--- src/rtl/drone_rx_pkg.sv ---
// drone_rx_pkg: shared types and constants
// for the drone camera link receive deframer.
package drone_rx_pkg;

  typedef enum logic [2:0] {
    ST_HUNT_HI,
    ST_HUNT_LO,
    ST_HDR,
    ST_LEN_HI,
    ST_LEN_LO,
    ST_PAYLOAD,
    ST_CHK
  } state_e;

  localparam logic [1:0] ERR_NONE = 2'd0;
  localparam logic [1:0] ERR_CH   = 2'd1;
  localparam logic [1:0] ERR_LEN  = 2'd2;
  localparam logic [1:0] ERR_CHK  = 2'd3;

  localparam logic [15:0] DEF_SYNC = 16'hA55A;

  localparam int DEF_OUT_W      = 16;
  localparam int BYTES_PER_WORD = DEF_OUT_W / 8;

  function automatic int bytes_per_word(input int w);
    return w / 8;
  endfunction

endpackage

--- src/rtl/drone_rx_word_packer.sv ---
// drone_rx_word_packer: packs payload bytes LSB-first
// into words and holds each word until it is taken.
module drone_rx_word_packer
  import drone_rx_pkg::*;
#(
  parameter int OUT_W = 16
) (
  input  logic             clk_i,
  input  logic             rst_i,
  input  logic             clr_i,
  input  logic [7:0]       byte_i,
  input  logic             byte_valid_i,
  input  logic             last_i,
  input  logic [3:0]       ch_i,
  input  logic             out_ready_i,
  output logic [OUT_W-1:0] out_data_o,
  output logic [3:0]       out_ch_o,
  output logic             out_last_o,
  output logic             out_valid_o
);

  localparam int BPW = bytes_per_word(OUT_W);
  localparam int IW  = (BPW > 1) ? $clog2(BPW) : 1;
  localparam logic [IW-1:0] IDX_LAST = IW'(BPW - 1);

  logic [OUT_W-1:0] part_q, part_d, word;
  logic [IW-1:0]    idx_q, idx_d;
  logic [OUT_W-1:0] data_q, data_d;
  logic [3:0]       ch_q, ch_d;
  logic             last_q, last_d;
  logic             valid_q, valid_d;

  // Insert the byte into its lane; a full word
  // moves into the holding register.
  always_comb begin
    part_d  = part_q;
    idx_d   = idx_q;
    data_d  = data_q;
    ch_d    = ch_q;
    last_d  = last_q;
    valid_d = valid_q;
    word    = part_q;
    word[8*int'(idx_q) +: 8] = byte_i;
    if (valid_q && out_ready_i) begin
      valid_d = 1'b0;
    end
    if (clr_i) begin
      idx_d = '0;
    end
    if (byte_valid_i) begin
      part_d = word;
      if (idx_q == IDX_LAST) begin
        idx_d   = '0;
        data_d  = word;
        ch_d    = ch_i;
        last_d  = last_i;
        valid_d = 1'b1;
      end else begin
        idx_d = idx_q + 1'b1;
      end
    end
  end

  // Packing and holding registers.
  always_ff @(posedge clk_i) begin
    if (rst_i) begin
      part_q  <= '0;
      idx_q   <= '0;
      data_q  <= '0;
      ch_q    <= '0;
      last_q  <= 1'b0;
      valid_q <= 1'b0;
    end else begin
      part_q  <= part_d;
      idx_q   <= idx_d;
      data_q  <= data_d;
      ch_q    <= ch_d;
      last_q  <= last_d;
      valid_q <= valid_d;
    end
  end

  assign out_data_o  = data_q;
  assign out_ch_o    = ch_q;
  assign out_last_o  = last_q;
  assign out_valid_o = valid_q;

endmodule

--- src/rtl/drone_rx_deframer.sv ---
// drone_rx_deframer: sync hunt, header/length checks,
// XOR checksum and packet counters.
module drone_rx_deframer
  import drone_rx_pkg::*;
#(
  parameter logic [15:0] SYNC    = DEF_SYNC,
  parameter int          NUM_CH  = 4,
  parameter int          OUT_W   = 16,
  parameter int          MAX_LEN = 1024
) (
  input  logic             sys_clock,
  input  logic             sys_rst,
  input  logic [7:0]       in_data,
  input  logic             in_valid,
  output logic             in_ready,
  output logic [OUT_W-1:0] out_data,
  output logic [3:0]       out_ch,
  output logic             out_last,
  output logic             out_valid,
  input  logic             out_ready,
  output logic             pkt_ok,
  output logic             pkt_err,
  output logic [1:0]       err_code,
  output logic [15:0]      pkt_cnt,
  output logic [15:0]      err_cnt
);

  localparam int BPW = bytes_per_word(OUT_W);

  state_e      state_q, state_d;
  logic [3:0]  ch_q, ch_d;
  logic [7:0]  len_hi_q, len_hi_d;
  logic [15:0] rem_q, rem_d;
  logic [7:0]  xor_q, xor_d;
  logic        ok_q, ok_d;
  logic        err_q, err_d;
  logic [1:0]  code_q, code_d;
  logic [15:0] pcnt_q, pcnt_d;
  logic [15:0] ecnt_q, ecnt_d;

  logic        acc;
  logic [15:0] len_w;
  logic        ch_bad, len_bad;
  logic        pk_v, pk_last, pk_clr;

  assign in_ready = !sys_rst && !(out_valid && !out_ready);
  assign acc      = in_valid && in_ready;
  assign len_w    = {len_hi_q, in_data};
  assign ch_bad   = 32'(in_data[3:0]) >= 32'(NUM_CH);
  assign len_bad  = (len_w == 16'd0)
                 || (32'(len_w) > 32'(MAX_LEN))
                 || ((32'(len_w) % 32'(BPW)) != 32'd0);

  // Next state, packet checks and status pulses.
  always_comb begin
    state_d  = state_q;
    ch_d     = ch_q;
    len_hi_d = len_hi_q;
    rem_d    = rem_q;
    xor_d    = xor_q;
    ok_d     = 1'b0;
    err_d    = 1'b0;
    code_d   = code_q;
    pcnt_d   = pcnt_q;
    ecnt_d   = ecnt_q;
    pk_v     = 1'b0;
    pk_last  = 1'b0;
    pk_clr   = 1'b0;
    if (acc) begin
      unique case (state_q)
        ST_HUNT_HI: begin
          if (in_data == SYNC[15:8]) state_d = ST_HUNT_LO;
        end
        ST_HUNT_LO: begin
          if (in_data == SYNC[7:0]) begin
            state_d = ST_HDR;
            rem_d   = '0;
            xor_d   = '0;
            pk_clr  = 1'b1;
          end else if (in_data != SYNC[15:8]) begin
            state_d = ST_HUNT_HI;
          end
        end
        ST_HDR: begin
          if (ch_bad) begin
            err_d   = 1'b1;
            code_d  = ERR_CH;
            state_d = ST_HUNT_HI;
          end else begin
            ch_d    = in_data[3:0];
            xor_d   = in_data;
            state_d = ST_LEN_HI;
          end
        end
        ST_LEN_HI: begin
          len_hi_d = in_data;
          xor_d    = xor_q ^ in_data;
          state_d  = ST_LEN_LO;
        end
        ST_LEN_LO: begin
          if (len_bad) begin
            err_d   = 1'b1;
            code_d  = ERR_LEN;
            state_d = ST_HUNT_HI;
          end else begin
            rem_d   = len_w;
            xor_d   = xor_q ^ in_data;
            state_d = ST_PAYLOAD;
          end
        end
        ST_PAYLOAD: begin
          pk_v    = 1'b1;
          pk_last = (rem_q == 16'd1);
          xor_d   = xor_q ^ in_data;
          rem_d   = rem_q - 16'd1;
          if (rem_q == 16'd1) state_d = ST_CHK;
        end
        ST_CHK: begin
          if (in_data == xor_q) begin
            ok_d   = 1'b1;
            code_d = ERR_NONE;
          end else begin
            err_d  = 1'b1;
            code_d = ERR_CHK;
          end
          state_d = ST_HUNT_HI;
        end
        default: state_d = ST_HUNT_HI;
      endcase
    end
    if (ok_d && pcnt_q != 16'hFFFF) pcnt_d = pcnt_q + 16'd1;
    if (err_d && ecnt_q != 16'hFFFF) ecnt_d = ecnt_q + 16'd1;
  end

  // State, checksum and counter registers.
  always_ff @(posedge sys_clock) begin
    if (sys_rst) begin
      state_q  <= ST_HUNT_HI;
      ch_q     <= '0;
      len_hi_q <= '0;
      rem_q    <= '0;
      xor_q    <= '0;
      ok_q     <= 1'b0;
      err_q    <= 1'b0;
      code_q   <= ERR_NONE;
      pcnt_q   <= '0;
      ecnt_q   <= '0;
    end else begin
      state_q  <= state_d;
      ch_q     <= ch_d;
      len_hi_q <= len_hi_d;
      rem_q    <= rem_d;
      xor_q    <= xor_d;
      ok_q     <= ok_d;
      err_q    <= err_d;
      code_q   <= code_d;
      pcnt_q   <= pcnt_d;
      ecnt_q   <= ecnt_d;
    end
  end

  drone_rx_word_packer #(
    .OUT_W (OUT_W)
  ) u_packer (
    .clk_i        (sys_clock),
    .rst_i        (sys_rst),
    .clr_i        (pk_clr),
    .byte_i       (in_data),
    .byte_valid_i (pk_v),
    .last_i       (pk_last),
    .ch_i         (ch_q),
    .out_ready_i  (out_ready),
    .out_data_o   (out_data),
    .out_ch_o     (out_ch),
    .out_last_o   (out_last),
    .out_valid_o  (out_valid)
  );

  assign pkt_ok   = ok_q;
  assign pkt_err  = err_q;
  assign err_code = code_q;
  assign pkt_cnt  = pcnt_q;
  assign err_cnt  = ecnt_q;

endmodule

--- config.mk ---
export PLATFORM = asap7
export DESIGN_NAME = drone_rx_deframer
export DESIGN_NICKNAME = d
export VERILOG_FILES = /design/src/rtl/drone_rx_pkg.sv /design/src/rtl/drone_rx_word_packer.sv /design/src/rtl/drone_rx_deframer.sv
export SDC_FILE = /design/constraint.sdc
export NUM_CORES = 1
export LEC_CHECK = 0
export ABC_CLOCK_PERIOD_IN_PS = 500
export BUFFER_PORTS_ARGS = -buffer_cell BUFx3_ASAP7_75t_R
export CAP_MARGIN = 20
export CORE_MARGIN = 3
export CORE_UTILIZATION = 40
export CORNER = TC
export DETAILED_ROUTE_END_ITERATION = 16
export PLACE_DENSITY = 0.67
export SYNTH_ARGS = -nofsm -noshare
export SYNTH_HDL_FRONTEND = slang
export SYNTH_SLANG_ARGS = --single-unit
--- constraint.sdc ---
# times in ps, capacitances in fF
create_clock -name sys_clock -period 500 [get_ports sys_clock]
set_input_delay 0 -clock sys_clock [delete_from_list [all_inputs] [get_ports sys_clock]]
set_output_delay 0 -clock sys_clock [all_outputs]
set_load 10 [all_outputs]
### Word level (Yosys, flattened, before mapping)

Index checks and enable logic that the tools add are counted.

| storage, ports and cells | value |
|---|---|
| memory bits (writable) | 0 |
| latch bits | 0 |
| input bits | 12 |
| word-level logic and storage cells | 113 |
| memory bits (read-only) | 0 |
| flip-flop bits (word level) | 114 |
| output and inout port bits | 59 |
| memories kept | 0 |

| operators by class | value |
|---|---|
| $mul | 0 |
| $add $sub $neg | 5 |
| mux-type cells | 40 |
| $lt $le $gt $ge | 2 |
| shifts and indexed selects | 2 |
| reductions and logical operators | 25 |
| divide/modulo/power cells | 0 |
| bitwise operators | 2 |
| equality and inequality tests | 21 |

Operators by type and width:

| cell | number |
|---|---|
| 16-bit case mux with 3 select lines | 1 |
| 4-bit negator with 33-bit output | 1 |
| 8-bit by 33-bit variable shift with 16-bit output, first input constant | 1 |
| 8-bit by 33-bit indexed part select with 16-bit output | 1 |
| 16-bit by 1-bit adder with 16-bit output, second input constant | 2 |
| 16-bit two-way mux | 2 |
| 16-bit != test, second input constant | 2 |
| 8-bit case mux with 4 select lines | 1 |
| 8-bit two-way mux | 3 |
| 1-bit two-way mux | 20 |
| 3-bit case mux with 6 select lines | 1 |
| 16-bit bitwise mux | 1 |
| 16-bit by 1-bit == test with 1-bit output, second input constant | 1 |
| 16-bit by 11-bit > comparator with 1-bit output, second input constant | 1 |
| 16-bit logical NOT | 1 |
| 16-bit by 1-bit subtractor with 16-bit output, second input constant | 1 |
| 3-bit two-way mux | 5 |
| 2-bit != test, second input constant | 7 |
| 4-bit AND reduction | 3 |
| 3-bit == test, second input constant | 3 |
| 8-bit by 7-bit == test with 1-bit output, second input constant | 1 |
| 8-bit == test | 1 |
| 8-bit == test, second input constant | 1 |
| 2-bit two-way mux | 4 |
| other kinds (21) | 32 |

### Longest topological paths before layout

Gate-level depths: netlist of the first run.

| logic depth | value |
|---|---|
| depth in word-level cells | 8 |
| depth in mapped cells | 10 |
| gate-level depth less buffers | 7 |

### Hierarchy

Synthesis of the first run repeated with hierarchy kept, for this count alone.

| second synthesis, totals | value |
|---|---|
| cells, all modules | 654 |
| area total of the unflattened synthesis | 81.925 um^2 |

By module, submodules not included:

| module | area each (um^2) | cells each | seq. area each (um^2) | instances |
|---|---|---|---|---|
| drone_rx_deframer | 61.980 | 497 | 21.870 | 1 |
| drone_rx_word_packer | 19.945 | 157 | 9.040 | 1 |

### Worst setup path before layout of the first run

OpenSTA, ideal clock, no wires.

| timing path | value |
|---|---|
| kind | register -> register |
| start point | reg ecnt_q[0] (netlist: err_cnt[0]) |
| end point | reg ecnt_q[12] (netlist: err_cnt[12]) |
| clock period less this slack | 353.4 ps |
| setup slack | 146.6 ps |
| required time | 479.8 ps |
| cell stages (with the launch flop) | 10 |
| data arrival time | 333.2 ps |
| setup time | 20.2 ps |
| buffers on the path | 3 |
| cells stage by stage | DFFHQNx1 > BUFx6f > OR5x1 > OR5x1 > OR3x1 > OAI21x1 > AO21x1 > BUFx6f > BUFx3 > OA211x2 |

| between the ends | value |
|---|---|
| longest elaborated chain between the ends | 2 |
| elaborated cells between the ends (all ways) | 3 |
| classes of those cells | 1 x add/sub; 1 x eq/ne; 1 x reduce/logical |

Ends and longest elaborated chain:

| element | RTL line | text |
|---|---|---|
| from (decl) | drone_rx_deframer.sv:39 | `logic [15:0] ecnt_q, ecnt_d;` |
| from (signal assigned) | drone_rx_deframer.sv:158 | `ecnt_q <= ecnt_d;` |
| branches (longest 2 deep; another with 16-bit by 1-bit adder with 16-bit output) | n/a |  |

Parallel ways; which one is timed is not known.
A chain may end at the register's enable or synchronous reset.

### Worst setup path in the final report of the first run

| timing path | value |
|---|---|
| start point | reg ecnt_q[0] (netlist: err_cnt[0]) |
| end point | reg ecnt_q[13] (netlist: err_cnt[13]) |

The elaborated chain is that of the path after synthesis.

==> results.sh, run 1 <==
export IMPL_status="completed"
export IMPL_p_total_uw=420
export IMPL_initial_utilization_pct=41.0
export IMPL_gp_congestion=0.547
export IMPL_worst_path_buf_inv=1
export IMPL_diodes=0
export IMPL_synth_main_ff_cell="DFFHQNx1"
export IMPL_area_growth_pct=11.9
export IMPL_drv_cap=0
export IMPL_vias=5653
export IMPL_htreeDepth=3
export IMPL_seq_area_frac_synth_pct=39.2
export IMPL_cts_root_buf="BUFx4"
export IMPL_syn_avg_cell_area_um2=0.129
export IMPL_ir_drop_mv=1.78
export IMPL_io_buffers=70
export IMPL_wl_m3_um=829
export IMPL_ys_warn_count=1
export IMPL_worstHoldPathType="input port to flip-flop"
export IMPL_async_flop_share_pct=0
export IMPL_crit_path_max_fanout=27
export IMPL_synth_common_cells="106 x DFFHQNx1, 78 x INVx1, 59 x OA211x2, 55 x NAND2x1, 35 x OAI21x1"
export IMPL_nNetsFinal=688
export IMPL_chipWidth_um=20.0
export IMPL_cts_inserted_buffers=9
export IMPL_cp_top_family="simple AND/OR/NAND/NOR gates"
export IMPL_rows=51
export IMPL_grt_pass1_wl_um=2710
export IMPL_clock_latency_ps=68
export IMPL_p_leak_nw=90.1
export IMPL_wl_um=1730
export IMPL_clock_sinks=106
export IMPL_via_per_inst=7.23
export IMPL_crit_arrival_ps=462
export IMPL_worst_setup_path_end_kind="flip-flop"
export IMPL_clk_pin_slew_ps=30
export IMPL_synth_net_count=623
export IMPL_yosysTopAreaCell="DFFHQNx1"
export IMPL_synth_seq_cells=106
export IMPL_wl_m4_um=169
export IMPL_core_um2=193
export IMPL_min_period_ps=405
export IMPL_yosysTopAreaCellShare_pct=39.2
export IMPL_fmax_mhz=2470
export IMPL_dp_hpwl_um=1180
export IMPL_final_area_um2=88.3
export IMPL_synth_area_um2=78.9
export IMPL_synthDistinctLibCells=36
export IMPL_crit_chain="OR5x1 -> OR5x1 -> OR3x1 -> OAI21x1 -> AO21x1 -> BUFx3 -> OR3x1 -> AND3x1"
export IMPL_post_route_util_pct=45.8
export IMPL_drc=0
export IMPL_max_slew_margin_pct=19.2
export IMPL_cp_slowest_cell="DFFHQNx1"
export IMPL_drtIter0Drc=141
export IMPL_num_io_pins=71
export IMPL_drv_slew=0
export IMPL_clockBufferDepth=2
export IMPL_tns_ps=0
export IMPL_report_final_hold_viol_count=0
export IMPL_gr_usage_all_layers_pct=5.11
export IMPL_netlist_instances=611
export IMPL_hold_ws_ps=3.48
export IMPL_grt_pass1_vias=5107
export IMPL_wl_m2_um=661
export IMPL_worstSetupPathType="flip-flop to flip-flop"
export IMPL_grt_overflow=0
export IMPL_postCtsSetupBuffers=0
export IMPL_synth_most_common_cell="DFFHQNx1"
export IMPL_drt_wirelength_per_cell_um=2.21
export IMPL_rsz0062_at_grt="no"
export IMPL_p_per_area_nw_per_um2=4760
export IMPL_drtAntennaViolNets=0
export IMPL_grt_max_degree=79
export IMPL_cp_required_ps=557
export IMPL_place_area_um2=84.2
export IMPL_die_h_um=20.0
export IMPL_slowest_delay_ps=81
export IMPL_clock_skew_ps=5.84
export IMPL_setup_viol=0
export IMPL_synthTopCellsByArea="DFFHQNx1 39%, OA211x2 8.7%, NAND2x1 6.1%, OAI21x1 5.2%, INVx1 4.3%"
export IMPL_start_kind="flip-flop"
export IMPL_timing_final_crit_share_pct=80.9
export IMPL_cts_tree="done"
export IMPL_die_area_um2=402
export IMPL_tightest_slew_ps=259
export IMPL_first_pass_iters=4
export IMPL_drive_above_1_share_pct=36.0
registers in the layout, indices dropped and copies added, names as in the netlist:
signal	cells
pkt_err	1
rem_q	16
ch_q	4
err_code	2
u_packer.idx_q	1
u_packer.out_data_o	16
pkt_cnt	16
u_packer.part_q	8
err_cnt	16
len_hi_q	8
state_q	3
u_packer.out_ch_o	4
xor_q	8
u_packer.out_last_o	1
pkt_ok	1
u_packer.out_valid_o	1
cells in the final DEF (no fill, tap or decap), types with 2 or more instances in the layout:
cell type  Yosys  routed
BUFx3          8      73
BUFx2         31      29
XNOR2x2       18      18
AO21x1        26      26
AND5x1         3       3
NOR2x1        16      16
AND4x1         7       7
DFFHQNx1     106     106
AND3x1        25      25
NOR3x1         2       2
NAND2x1       55      55
OR5x1          6       6
OR2x2         19      19
AOI211x1       5       5
OAI21x1       35      35
OAI22x1        2       2
INVx1         78      77
OA21x2        10      10
AO32x1        11      11
AO221x1        5       5
AND2x2        17      17
OA211x2       59      59
OR4x1         13      13
AOI21x1       13      13
BUFx4          0       9
OR3x1         26      26
per-stage QoR:
stage               setup WS (ps)  instances
finish                       95.5        782
global route                 83.3        782
CTS                          97.0        782
detailed placement           95.2        740
global placement              101        740
floorplan                     147        611
per-layer routing:
layer	GRT usage (%)	vias up	share of wire, %
M1	-	2235	-
M2	11.4	3034	38
M3	10.0	328	48
M4	1.53	56	9.8
M5	1.85	0	3.9
M6	0	0	0
M7	0	-	0
final cells by class:
class,count,area (um2)
flip-flops and latches,106,30.9
clock inverters,2,0.394
well taps,102,2.97
multi-input cells,381,40.5
clock buffers,13,1.71
fillers,934,104
inverters,78,3.43
repair buffers,100,8.35
power breakdown:
| group | leakage (nW) | total, mW | internal [mW] | switching [mW] |
|---|---|---|---|---|
| combinational | 64.5 | 0.0222 | 0.00814 | 0.0140 |
| clock | 2.45 | 0.149 | 0.0671 | 0.0816 |
| sequential | 23.2 | 0.249 | 0.249 | 0.000120 |
| total | 90.1 | 0.420 | 0.324 | 0.0957 |
worst paths after layout:
check | startpoint | end | slack, ps | cells after the start
max | err_cnt[0] | err_cnt[13] | 95 | 8
min | in_data[2] | rem_q[2] | 3 | 5
max reg2reg | err_cnt[0] | err_cnt[13] | 95 | 8
min reg2reg | u_packer.out_data_o[10] | u_packer.out_data_o[10] | 53 | 1
tightest hold or removal path: cells and delay by family:
kind	cells	cell delay, ps
compound gates	3	47
buf+inv	2	38
logic make-up (layout without fill, tap and decap cells):
| kind of cell | after synthesis | in the layout | synth area share, % |
|---|---|---|---|
| xor+xnor | 19 | 19 | 3.86 |
| buf+inv | 124 | 193 | 9.44 |
| compound gates | 170 | 170 | 25.0 |
| simple gates | 192 | 192 | 22.5 |
| flops | 106 | 106 | 39.2 |
timing repair:
action,CTS,global route
hold buffers,27,0
gates resized for setup,0,0
endpoints found under the hold margin,50,0
Power figures use the tool's default switching activity.
==> run 2, diff against run 1 <==
ABC_CLOCK_PERIOD_IN_PS = 410   (was 500)
clock period = 410 ps   (was 500 ps; I/O delays follow)
==> results.sh, run 2 (synthesis results as in run 1) <==
export IMPL_status="completed"
export IMPL_drtAntennaViolNets=0
export IMPL_min_delay_start="in_valid"
export IMPL_cp_slowest_cell="DFFHQNx1"
export IMPL_layout_commonest_cell="DFFHQNx1"
export IMPL_drv_slew=0
export IMPL_dp_hpwl_um=1250
export IMPL_tightest_slew_ps=142
export IMPL_tns_ps=0
export IMPL_io_buffers=70
export IMPL_ir_drop_mv=1.49
export IMPL_crit_chain="OR5x1 -> OR5x1 -> OR3x1 -> OAI21x1 -> AO21x1 -> BUFx3 -> NOR3x2 -> NOR3x1"
export IMPL_cts_hold_buf=24
export IMPL_initial_utilization_pct=41.0
export IMPL_report_final_hold_viol_count=0
export IMPL_drv_cap=0
export IMPL_stdcell_count=791
export IMPL_slowest_delay_ps=69
export IMPL_rsz0062_at_grt="no"
export IMPL_clk_pin_slew_ps=31
export IMPL_cts_inserted_buffers=9
export IMPL_r2r_setup_slack_ps=35
export IMPL_die_area_um2=402
export IMPL_cts_tree="done"
export IMPL_start_kind="flip-flop"
export IMPL_gp_congestion=0.533
export IMPL_core_um2=193
export IMPL_most_common_layout_cells="106 x DFFHQNx1, 83 x BUFx3, 77 x INVx1"
export IMPL_rows=51
export IMPL_grt_pass1_wl_um=2740
export IMPL_chipWidth_um=20.0
export IMPL_clock_latency_ps=68
export IMPL_min_period_ps=375
export IMPL_reg2reg_depth=8
export IMPL_p_leak_nw=91.6
export IMPL_r2r_end="err_cnt[10]"
export IMPL_min_to="u_packer.idx_q"
export IMPL_cp_required_ps=466
export IMPL_grt_pass1_vias=5251
export IMPL_worstHoldPathType="input port to flip-flop"
export IMPL_drtIter0Drc=127
export IMPL_drive_above_1_share_pct=36.9
export IMPL_drc=0
export IMPL_grt_overflow=0
export IMPL_cp_common_cell="OR5x1"
export IMPL_setup_viol=0
export IMPL_p_per_area_nw_per_um2=5590
export IMPL_vias=5749
export IMPL_place_inst=751
export IMPL_first_pass_iters=4
export IMPL_worstSetupPathType="flip-flop to flip-flop"
export IMPL_clock_skew_ps=5.72
export IMPL_postCtsResizedCells=0
export IMPL_cts_root_buf="BUFx4"
export IMPL_clock_sinks=106
export IMPL_die_h_um=20.0
export IMPL_timing_final_crit_share_pct=91.4
export IMPL_worst_setup_path_end_kind="flip-flop"
export IMPL_diodes=0
export IMPL_nNetsFinal=696
export IMPL_crit_arrival_ps=431
export IMPL_fmax_mhz=2670
export IMPL_r2r_start="err_cnt[3]"
export IMPL_drt_wirelength_per_cell_um=2.21
export IMPL_clockBufferDepth=2
export IMPL_fillers=926
export IMPL_num_io_pins=71
export IMPL_area_growth_pct=12.4
export IMPL_gr_usage_all_layers_pct=5.17
export IMPL_via_per_inst=7.27
export IMPL_htreeDepth=3
export IMPL_grt_max_degree=53
export IMPL_min_path_cells=5
export IMPL_wl_um=1750
export IMPL_crit_path_max_fanout=12
export IMPL_postCtsSetupBuffers=0
export IMPL_max_slew_margin_pct=55.7
## run 2: cell types whose count changed in the layout (fill, tap and decap cells not counted), sizes merged
cell and delta:
BUF +8, INV +2, CKINVDC -1
## run 2: power breakdown
part	internal (mW)	switching, mW
Clock	0.0630	0.102
Combinational	0.00997	0.0169
Sequential	0.304	0.000117
## run 2: metal layers
layer  global-route usage, %  wire, um
M4                      1.17       139
M5                      1.81        65
M2                      11.6       681
M3                      10.4       866
M6                         0         0
M7                         0         0
## run 2: cell type report
class / count / area [um2] / area share (%)
multi-input cells: 381 / 40.5 / 45.7
inverters: 78 / 3.43 / 3.87
clock inverters: 3 / 0.262 / 0.296
well taps: 102 / 2.97 / 3.36
flip-flops and latches: 106 / 30.9 / 34.9
repair buffers: 108 / 9.16 / 10.3
clock buffers: 13 / 1.39 / 1.56
## run 2: critical path: cells and delay by family, from the launching register on
family                 cells  cell delay (ps)
DFF                        1               69
and+or+nand+nor            5              202
AOI/OAI and AO/OA          2               48
buffers and inverters      1               40
## run 2: how the worst max path moves through the flow
stage                          start           to  cells past startpoint
after global placement      xor_q[6]   pkt_cnt[9]                      7
final                     err_cnt[3]  err_cnt[10]                      8
after global routing      err_cnt[3]  err_cnt[10]                      8
after floorplan           err_cnt[0]  err_cnt[12]                      9
after CTS                 err_cnt[3]  err_cnt[10]                      8
after detailed placement  err_cnt[3]  err_cnt[11]                      8
## run 2: stage by stage
step                setup slack (ps)  power [mW]  hold slack, ps  cell area (um2)  util (%)
floorplan                       56.6       0.337            22.2             78.9         -
global placement                45.5       0.340            38.3             85.2      44.3
detailed placement              37.0       0.340            39.1             85.2      44.3
CTS                             36.2       0.498            5.62             88.6      46.0
global route                    25.7       0.507            4.55             88.6      46.0
finish                          35.1       0.495            7.82             88.6      46.0
